## src/rtl/top.sv

```systemverilog
// Switch-to-LED mirror with a two-flop synchronizer, change counter and an
// eight-digit multiplexed hex display of the LEDs and the change count.
module top #(
    parameter int unsigned SCAN_DIV = 100000
) (
    input  logic        sys_clk,
    input  logic        rst_n,
    input  logic [23:0] switches_pin,
    output logic [23:0] leds_pin,
    output logic        sw_changed,
    output logic [7:0]  seg_an,
    output logic [7:0]  seg_data
);

    localparam int unsigned PW = $clog2(SCAN_DIV);
    localparam logic [PW-1:0] PRESC_MAX = PW'(SCAN_DIV - 1);

    logic [23:0]   sync1_q, sync2_q, leds_q, leds_d;
    logic          changed_q, changed_d;
    logic [7:0]    cnt_q, cnt_d;
    logic [PW-1:0] presc_q, presc_d;
    logic [2:0]    digit_q, digit_d;
    logic [7:0]    seg_an_q, seg_an_d, seg_data_q, seg_data_d;
    logic [3:0]    nib;
    logic          wrap;

    function automatic logic [6:0] hex7(input logic [3:0] v);
        unique case (v)
            4'h0: hex7 = 7'h3F;
            4'h1: hex7 = 7'h06;
            4'h2: hex7 = 7'h5B;
            4'h3: hex7 = 7'h4F;
            4'h4: hex7 = 7'h66;
            4'h5: hex7 = 7'h6D;
            4'h6: hex7 = 7'h7D;
            4'h7: hex7 = 7'h07;
            4'h8: hex7 = 7'h7F;
            4'h9: hex7 = 7'h6F;
            4'hA: hex7 = 7'h77;
            4'hB: hex7 = 7'h7C;
            4'hC: hex7 = 7'h39;
            4'hD: hex7 = 7'h5E;
            4'hE: hex7 = 7'h79;
            4'hF: hex7 = 7'h71;
        endcase
    endfunction

    // Display registers are fed from next-state values so digit, LEDs and counter stay in step.
    always_comb begin
        leds_d    = sync2_q;
        changed_d = (sync2_q != leds_q);
        cnt_d     = changed_d ? cnt_q + 8'd1 : cnt_q;
        wrap      = (presc_q == PRESC_MAX);
        presc_d   = wrap ? '0 : presc_q + 1'b1;
        digit_d   = wrap ? digit_q + 3'd1 : digit_q;
        nib       = 4'h0;
        unique case (digit_d)
            3'd0: nib = leds_d[3:0];
            3'd1: nib = leds_d[7:4];
            3'd2: nib = leds_d[11:8];
            3'd3: nib = leds_d[15:12];
            3'd4: nib = leds_d[19:16];
            3'd5: nib = leds_d[23:20];
            3'd6: nib = cnt_d[3:0];
            3'd7: nib = cnt_d[7:4];
        endcase
        seg_an_d   = ~(8'd1 << digit_d);
        seg_data_d = {1'b1, ~hex7(nib)};
    end

    always_ff @(posedge sys_clk or negedge rst_n) begin
        if (!rst_n) begin
            sync1_q    <= '0;
            sync2_q    <= '0;
            leds_q     <= '0;
            changed_q  <= 1'b0;
            cnt_q      <= '0;
            presc_q    <= '0;
            digit_q    <= '0;
            seg_an_q   <= 8'hFE;
            seg_data_q <= 8'hC0;
        end else begin
            sync1_q    <= switches_pin;
            sync2_q    <= sync1_q;
            leds_q     <= leds_d;
            changed_q  <= changed_d;
            cnt_q      <= cnt_d;
            presc_q    <= presc_d;
            digit_q    <= digit_d;
            seg_an_q   <= seg_an_d;
            seg_data_q <= seg_data_d;
        end
    end

    assign leds_pin   = leds_q;
    assign sw_changed = changed_q;
    assign seg_an     = seg_an_q;
    assign seg_data   = seg_data_q;

endmodule

```

## config.mk

```make
export PLATFORM = asap7
export DESIGN_NAME = top
export DESIGN_NICKNAME = d
export VERILOG_FILES = /design/src/rtl/top.sv
export SDC_FILE = /design/constraint.sdc
export NUM_CORES = 1
export LEC_CHECK = 0
export BUFFER_PORTS_ARGS = -buffer_cell BUFx3_ASAP7_75t_R
export CAP_MARGIN = 25
export CORE_AREA = 1 1 13.5 13.7
export CORNER = TC
export DETAILED_ROUTE_END_ITERATION = 10
export DIE_AREA = 0 0 14.5 14.7
export PLACE_DENSITY = 0.74
export SLEW_MARGIN = 0
export SYNTH_ARGS = -nofsm -noshare
export SYNTH_HDL_FRONTEND = slang
export SYNTH_SLANG_ARGS = --single-unit
```

## constraint.sdc

```tcl
# times in ps, capacitances in fF
create_clock -name sys_clk -period 420 [get_ports sys_clk]
set_input_delay 84 -clock sys_clk [delete_from_list [all_inputs] [get_ports sys_clk]]
set_output_delay 84 -clock sys_clk [all_outputs]
set_load 1 [all_outputs]
```

==> impl_metrics.json, run 1 <==
{
  "grt.total_usage": 0.0827,
  "postSynthCellCount": 474,
  "max-clock-path-buffers": 2,
  "fin_nets": 749,
  "routedWlPerCell_um": 1.67,
  "finClkSkew_ps": 4.79,
  "crit_type": "reg2reg",
  "worst_pin_slew_ps": 182,
  "critPathArrivalTime_ps": 481,
  "dp_hpwl_um": 1040,
  "grt_overflow": 0,
  "crit_fanout": 8,
  "dp.cells": 763,
  "outcome": "finished, final reports clean",
  "crit_chain": "INVx1 > OR5x1 > OR3x2 > OR3x1 > AOI21x1 > INVx1 > OA211x2 > OA21x2 > XNOR2x2 > AO211x2",
  "wl_m2_um": 461,
  "cts_sinks": 116,
  "initial_core_util": 0.496,
  "cap_violations": 0,
  "synth_seq_cells": 116,
  "vias_per_cell": 6.20,
  "area_growth_pct": 30.0,
  "fill_cells": 759,
  "crit_path_start_kind": "flop",
  "rsz0062_at_grt": "true",
  "coreArea_um2": 155,
  "diodes": 0,
  "worst_slack_ps": 1.71,
  "grt_pass1_vias": 4807,
  "gp_congestion": 0.626,
  "ys_warn_count": 1,
  "seq_area_frac_synth": 0.572,
  "wl_m4_um": 141,
  "cpMaxStageDelayCell": "DFFASRHQNx1",
  "vias": 5131,
  "drc": 0,
  "io_buffers": 65,
  "report.final.slew_viol_count": 0,
  "fp.dieH_um": 14.7,
  "drt-total-wl_um": 1380,
  "cts.clk_slew.worst_paths_ps": 14,
  "cts_root_buffer": "BUFx4",
  "cts_tree": "done",
  "slew_headroom": 0.430,
  "synth_top_area_frac": 0.572,
  "synthFlopType": "DFFASRHQNx1",
  "synth_area_um2": 76.9,
  "preCtsSetupSlack_ps": 7.04,
  "synthArstFlopShare": 1.00,
  "die_x_um": 14.5,
  "cts_buffers": 17,
  "period_share": 0.996,
  "synth_top_cell_by_area": "DFFASRHQNx1",
  "grt_max_degree": 53,
  "crit_top_cell": "INVx1",
  "die-area_um2": 213,
  "power_density_nw_per_um2": 7030,
  "layoutNonFillerInstCount": 828,
  "fmax_mhz": 2390,
  "crit_path_end_kind": "flop",
  "clk_latency_ps": 83,
  "min-delay-path-class": "in2reg",
  "finalCriticalPeriod_ps": 418,
  "rows": 46,
  "synth_area_leaders": "DFFASRHQNx1, XNOR2x2, INVx1",
  "dr_wl_m3_um": 732,
  "io_pins": 67,
  "cp.required_ps": 483,
  "finalSetupViolations": 0,
  "peakVddDrop_mv": 2.56,
  "h-tree-depth": 4,
  "slowest_delay_ps": 65,
  "ys_types": 38,
  "postRouteAntennaNets": 0,
  "hold_viol": 0,
  "synth.avg_cell_area_um2": 0.162,
  "first_iter_violations": 107,
  "grt_pass1_wl_um": 2220,
  "drive_above_1_share": 0.342,
  "total_leakage_power_nw": 74.2,
  "firstDrtPassIters": 4
}
[synth_stat cells, types with 2 or more instances]
cell type and number:
AND2x2 18, AND3x1 16, AND4x1 28, AND5x1 6, AO211x2 2, AO21x1 11, AO221x1 5, AO22x1 2
AOI21x1 2, BUFx2 10, BUFx3 2, DFFASRHQNx1 116, INVx1 112, NAND2x1 12, NOR2x1 7, OA211x2 5
OA21x2 7, OA31x2 4, OAI21x1 8, OAI22x1 2, OR2x2 9, OR3x1 19, OR4x1 12, OR5x1 4
XNOR2x1 2, XNOR2x2 35, XOR2x2 7
[area by class of cell]
cell class	instances	area [um2]	share of cell area
tap	92	2.68	0.0269
clock inverter	8	0.729	0.00730
sequential	116	44.0	0.440
clock buffer	24	4.64	0.0464
multi-input combinational	232	27.0	0.270
tie	117	5.12	0.0512
inverter	112	4.90	0.0491
timing repair buffer	127	10.9	0.109
[cell usage in the layout, fill, tap and decap left out, drive strengths merged, types with 2 or more instances in the layout]
cell type,count
AOI21,2
XNOR2,37
OA21,7
AO22,2
AND3,16
DFFASRHQN,116
OR3,20
AO21,11
AND2,18
OAI22,2
XOR2,7
BUF,151
AND5,6
OA211,5
NAND2,12
NOR2,7
AO211,2
OAI21,8
OA31,4
OR4,12
INV,120
AND4,28
TIEHI,117
OR5,4
AO221,5
OR2,9
[per-stage QoR]
step | total power [mW] | hold slack (ps) | setup TNS, ps | cell area, um2 | utilization
4_1_cts | 0.706 | 14.7 | 0 | 99.0 | 0.639
6_report | 0.702 | 17.5 | 0 | 99.9 | 0.645
2_1_floorplan | 0.302 | 46.6 | -0.481 | 82.0 | -
3_5_place_dp | 0.328 | 47.3 | 0 | 91.8 | 0.593
5_1_grt | 0.721 | 12.1 | -8.52 | 99.9 | 0.645
3_3_place_gp | 0.327 | 46.7 | 0 | 91.8 | 0.593
[what timing repair did]
| item | CTS | global route |
|---|---|---|
| hold buffers | 24 | 0 |
| endpoints found under the hold margin | 24 | 0 |
| setup buffers | 0 | 9 |
| resized for setup | 0 | 2 |
| endpoints found under the setup margin | 0 | 8 |
[flip-flops by register name, summed over array words and instances, names as in the netlist]
register / flops
presc_q: 17
leds_pin: 24
sync1_q: 24
digit_q: 3
seg_an: 8
cnt_q: 8
seg_data: 7
sw_changed: 1
leds_d: 24
[kinds of logic (layout without fill, tap and decap cells)]
logic type / after synthesis / after routing / share of synthesized area
flops: 116 / 116 / 0.572
buf+inv: 125 / 271 / 0.0774
other cells: 1 / 117 / 0.000569
compound gates: 54 / 54 / 0.0920
fa+ha+maj: 1 / 1 / 0.00171
xor+xnor: 44 / 44 / 0.0922
simple gates: 133 / 133 / 0.164
[final timing paths]
check | from | end | slack, ps | cells after the start
setup / recovery | presc_q[8] | seg_data[0] | 2 | 10
hold / removal | switches_pin[21] | sync1_q[21] | 18 | 2
setup reg to reg | presc_q[8] | seg_data[0] | 2 | 10
hold reg to reg | sync1_q[16] | leds_d[16] | 43 | 1
max in group asynchronous | rst_n | presc_q[11] | 276 | 2
min in group asynchronous | rst_n | sync1_q[8] | 20 | 1
[layer usage]
layer / GRT usage / share of wire / vias up
M7: 0 / 0 / -
M5: 0.0336 / 0.033 / 0
M3: 0.175 / 0.53 / 318
M1: - / - / 1921
M2: 0.165 / 0.33 / 2835
M4: 0.0309 / 0.10 / 57
M6: 0 / 0 / 0
[critical path: cells and delay by family (launching register included)]
family	cells	cell delay [ps]
AO/OA/AOI/OAI	4	117
XOR/XNOR	1	34
buffers and inverters	2	38
flip-flops	1	65
AND/OR/NAND/NOR	3	141
[report_power, final]
group          switching (mW)  leakage [nW]  internal [mW]
clock network           0.140          7.74          0.235
registers             0.00756          20.2          0.255
logic                  0.0318          46.2         0.0325
total                   0.179          74.2          0.523
(Power assumes the default switching activity.)
==> run 2: changes to the inputs <==
- SETUP_SLACK_MARGIN: unset -> 30.0
==> impl_metrics.json, run 2 (synthesis results as in run 1) <==
{
  "max-clock-path-buffers": 2,
  "postRouteAntennaNets": 0,
  "period_share": 0.973,
  "cap_violations": 0,
  "die-area_um2": 213,
  "drt-total-wl_um": 1490,
  "diodes": 0,
  "finalCriticalPeriod_ps": 409,
  "drc": 0,
  "slowest_delay_ps": 67,
  "h-tree-depth": 4,
  "seqCellArea_um2": 44.0,
  "dp_hpwl_um": 1060,
  "rows": 46,
  "final_common_cell": "BUFx3",
  "crit_path_end_kind": "flop",
  "routedWlPerCell_um": 1.75,
  "crit_type": "reg2reg",
  "die_x_um": 14.5,
  "peakVddDrop_mv": 2.75,
  "mostFrequentLayoutCells": "BUFx3, TIEHIx1, DFFASRHQNx1",
  "cts_root_buffer": "BUFx4",
  "drive_above_1_share": 0.366,
  "vias": 5284,
  "crit_top_cell": "XNOR2x2",
  "io_buffers": 65,
  "wl_m4_um": 135,
  "hold_viol": 0,
  "cp-startpoint": "leds_pin[16]",
  "grt_pass1_vias": 4916,
  "worst_pin_slew_ps": 169,
  "cts_buffers": 17,
  "dr_wl_m3_um": 823,
  "min-delay-path-class": "in2async",
  "initial_core_util": 0.496,
  "cp.required_ps": 484,
  "crit_fanout": 7,
  "fin_nets": 770,
  "wl_m2_um": 490,
  "first_iter_violations": 110,
  "total_power_mw": 0.691,
  "cts_tree": "done",
  "coreArea_um2": 155,
  "area_growth_pct": 33.1,
  "grt_pass1_wl_um": 2380,
  "finish.utilization": 0.660,
  "power_density_nw_per_um2": 6750,
  "total_leakage_power_nw": 78.2,
  "crit_path_start_kind": "flop",
  "report.final.slew_viol_count": 0,
  "fmax_mhz": 2450,
  "firstDrtPassIters": 4,
  "grt_max_degree": 66,
  "grt.total_usage": 0.0892,
  "vias_per_cell": 6.22,
  "gp_congestion": 0.605,
  "fill_cells": 705,
  "slew_headroom": 0.472,
  "finalSetupTns_ps": 0,
  "finClkSkew_ps": 5.06,
  "finalSetupViolations": 0,
  "cts.clk_slew.worst_paths_ps": 14,
  "io_pins": 67,
  "outcome": "finished, final reports clean",
  "critPathArrivalTime_ps": 472,
  "rsz0062_at_grt": "true",
  "grt_overflow": 0,
  "cpMaxStageDelayCell": "DFFASRHQNx1",
  "r2r_start": "leds_pin[16]",
  "fp.dieH_um": 14.7,
  "clk_latency_ps": 83,
  "crit_chain": "XNOR2x2 > AND4x1 > AND5x1 > AND2x2 > OR2x2 > XNOR2x2 > OA21x2 > XNOR2x2 > AO211x2",
  "cts_sinks": 116,
  "multiInputGateArea_um2": 27.7
}
## run 2: final cells by class
class                      count  area share
clock buffer                  20      0.0386
clock inverter                12      0.0133
inverter                     112      0.0479
multi-input combinational    234       0.271
sequential                   116       0.430
tap                           92      0.0262
tie                          117      0.0500
timing repair buffer         146       0.123
## run 2: critical path, delay by kind of cell, from the launching register on
kind             cells  cell delay (ps)
AND/OR/NAND/NOR      4              147
XOR/XNOR             3              109
flip-flops           1               67
AO/OA/AOI/OAI        2               64
## run 2: where the power goes
group | switching (mW) | internal, mW | total [mW]
registers | 0.00721 | 0.255 | 0.262
logic | 0.0329 | 0.0335 | 0.0665
clock network | 0.152 | 0.209 | 0.362
total | 0.193 | 0.498 | 0.691
## run 2: worst paths after layout
check	to	slack, ps	depth (start not counted)
max	seg_data[0]	11	9
min	leds_d[20]	13	1
max reg2reg	seg_data[0]	11	9
min reg2reg	leds_d[21]	43	1
max in group asynchronous	presc_q[10]	295	2
min in group sys_clk	sync1_q[1]	17	2
## run 2: repair_timing
item,in CTS,in global routing
setup endpoints to repair,10,9
hold endpoints to repair,24,0
hold buffers,24,0
cloned,2,0
setup buffers,13,18
gates resized for setup,10,0
pin swaps,22,23
## run 2: layer usage
metal | global-route usage | part of all wire
M7 | 0 | 0
M6 | 0 | 0
M5 | 0.0291 | 0.027
M4 | 0.0307 | 0.091
M3 | 0.197 | 0.55
M2 | 0.178 | 0.33
## run 2: stage by stage
| stage | instances | setup WS, ps | hold WS (ps) | cell area, um2 |
|---|---|---|---|---|
| after CTS | 831 | 9.53 | 12.8 | 101 |
| final | 849 | 11.4 | 12.7 | 102 |
| after global routing | 849 | 3.22 | 11.2 | 102 |
| after global placement | 760 | 4.82 | 46.7 | 91.6 |
| after floorplan | 590 | 3.19 | 46.6 | 82.1 |
| after detailed placement | 760 | -1.66 | 46.9 | 91.6 |
==> run 3: changes to the inputs <==
- CORE_AREA: 1 1 13.5 13.7 -> 0.8 0.8 13.3 13.5
- DIE_AREA: 0 0 14.5 14.7 -> 0 0 14.1 14.3
- RECOVER_POWER: unset -> 100
==> impl_metrics.json, run 3 (synthesis results as in run 1) <==
{
  "min-delay-path-class": "in2reg",
  "crit_chain": "NAND2x1 > OR5x1 > OR3x2 > OR3x1 > AOI21x1 > INVx1 > OA211x2 > OA21x2 > XNOR2x2 > AO211x2",
  "clk_latency_ps": 84,
  "io_pins": 67,
  "outcome": "finished, final reports clean",
  "dp_hpwl_um": 1040,
  "fp.dieH_um": 14.3,
  "routedWlPerCell_um": 1.68,
  "rsz0062_at_grt": "true",
  "finalCriticalPeriod_ps": 409,
  "first_iter_violations": 137,
  "rows": 47,
  "preCtsSetupSlack_ps": 5.63,
  "die-area_um2": 202,
  "fin_nets": 765,
  "finalSetupViolations": 0,
  "critPathArrivalTime_ps": 472,
  "peakVddDrop_mv": 2.65,
  "slew_headroom": 0.234,
  "crit_fanout": 7,
  "path_buf_inv": 1,
  "fmax_mhz": 2440,
  "total_power_mw": 0.671,
  "grt.total_usage": 0.0922,
  "period_share": 0.974,
  "report.final.slew_viol_count": 0,
  "vias": 5173,
  "coreArea_um2": 158,
  "final_common_cell": "TIEHIx1",
  "diodes": 0,
  "h-tree-depth": 4,
  "io_buffers": 65,
  "firstDrtPassIters": 4,
  "cts.clk_slew.worst_paths_ps": 15,
  "mostFrequentLayoutCells": "TIEHIx1, DFFASRHQNx1, BUFx2",
  "initial_core_util": 0.485,
  "crit_type": "reg2reg",
  "r2r_slack_ps": 11,
  "finalSetupTns_ps": 0,
  "power_density_nw_per_um2": 6700,
  "cpMaxStageDelayCell": "DFFASRHQNx1",
  "crit_path_end_kind": "flop",
  "cp_top_family": "simple AND/OR/NAND/NOR gates",
  "worst_slack_ps": 10.9,
  "grt_overflow": 0,
  "grt_pass1_wl_um": 2350,
  "cts_root_buffer": "BUFx4",
  "gp_congestion": 0.593,
  "cts_tree": "done",
  "postRouteAntennaNets": 0,
  "cap_violations": 0,
  "grt_max_degree": 53,
  "max-clock-path-buffers": 2,
  "drt-total-wl_um": 1420,
  "slowest_delay_ps": 72,
  "fill_cells": 774,
  "drc": 0,
  "cts_buffers": 17,
  "cts_sinks": 116,
  "holdWs_ps": 17.5,
  "die_x_um": 14.1,
  "finClkSkew_ps": 5.41,
  "cp.required_ps": 483,
  "worst_pin_slew_ps": 245,
  "total_leakage_power_nw": 73.3,
  "crit_path_start_kind": "flop",
  "vias_per_cell": 6.11,
  "drive_above_1_share": 0.356,
  "hold_viol": 0,
  "grt_pass1_vias": 4999,
  "area_growth_pct": 30.4
}
-- run 3: path summary, 6_finish.rpt --
path / endpoint / cells after the start / start
max: seg_data[0] / 10 / presc_q[5]
min: sync1_q[0] / 2 / switches_pin[0]
max reg2reg: seg_data[0] / 10 / presc_q[5]
min reg2reg: leds_d[3] / 1 / sync1_q[3]
max in group asynchronous: sync1_q[14] / 2 / rst_n
min in group asynchronous: leds_d[15] / 1 / rst_n
-- run 3: layout make-up --
class	instances	area (um2)	area share
Clock buffer	19	3.65	0.0364
Clock inverter	13	1.43	0.0143
Inverter	112	4.90	0.0489
Multi-Input combinational cell	233	27.3	0.273
Sequential cell	116	44.0	0.439
Tap cell	94	2.74	0.0274
Tie cell	117	5.12	0.0511
Timing Repair Buffer	142	11.1	0.110
-- run 3: per-stage QoR --
stage                     instance area (um2)  utilization  cells
after floorplan                          82.1            -    590
after global placement                   92.1        0.582    766
after detailed placement                 92.1        0.582    766
after CTS                                 101        0.639    841
after global routing                      100        0.633    846
final                                     100        0.633    846
-- run 3: repair_timing --
item / 4_1_cts / 5_1_grt
resized for setup: 6 / 7
pin swaps: 29 / 18
hold buffers: 24 / 0
endpoints found under the setup margin: 9 / 9
setup buffers: 18 / 5
hold endpoints to repair: 24 / 0
cloned: 1 / 0
-- run 3: routing by layer --
| metal | part of all wire | global-route usage | wire length, um |
|---|---|---|---|
| M7 | 0 | 0 | 0 |
| M6 | 0 | 0 | 0 |
| M5 | 0.035 | 0.0355 | 49 |
| M4 | 0.095 | 0.0289 | 135 |
| M3 | 0.54 | 0.197 | 772 |
| M2 | 0.33 | 0.189 | 462 |
-- run 3: report_power, final --
group	switching, mW	internal (mW)	leakage (nW)	total, mW
Sequential	0.00724	0.255	20.2	0.262
Clock	0.152	0.195	6.88	0.347
Combinational	0.0323	0.0296	46.2	0.0619
-- run 3: worst register-to-register path, delay by kind of cell, from the launching register on --
kind	cells	stage delay, ps
xor+xnor	1	36
flops	1	72
buf+inv	1	19
simple gates	4	148
compound gates	4	115
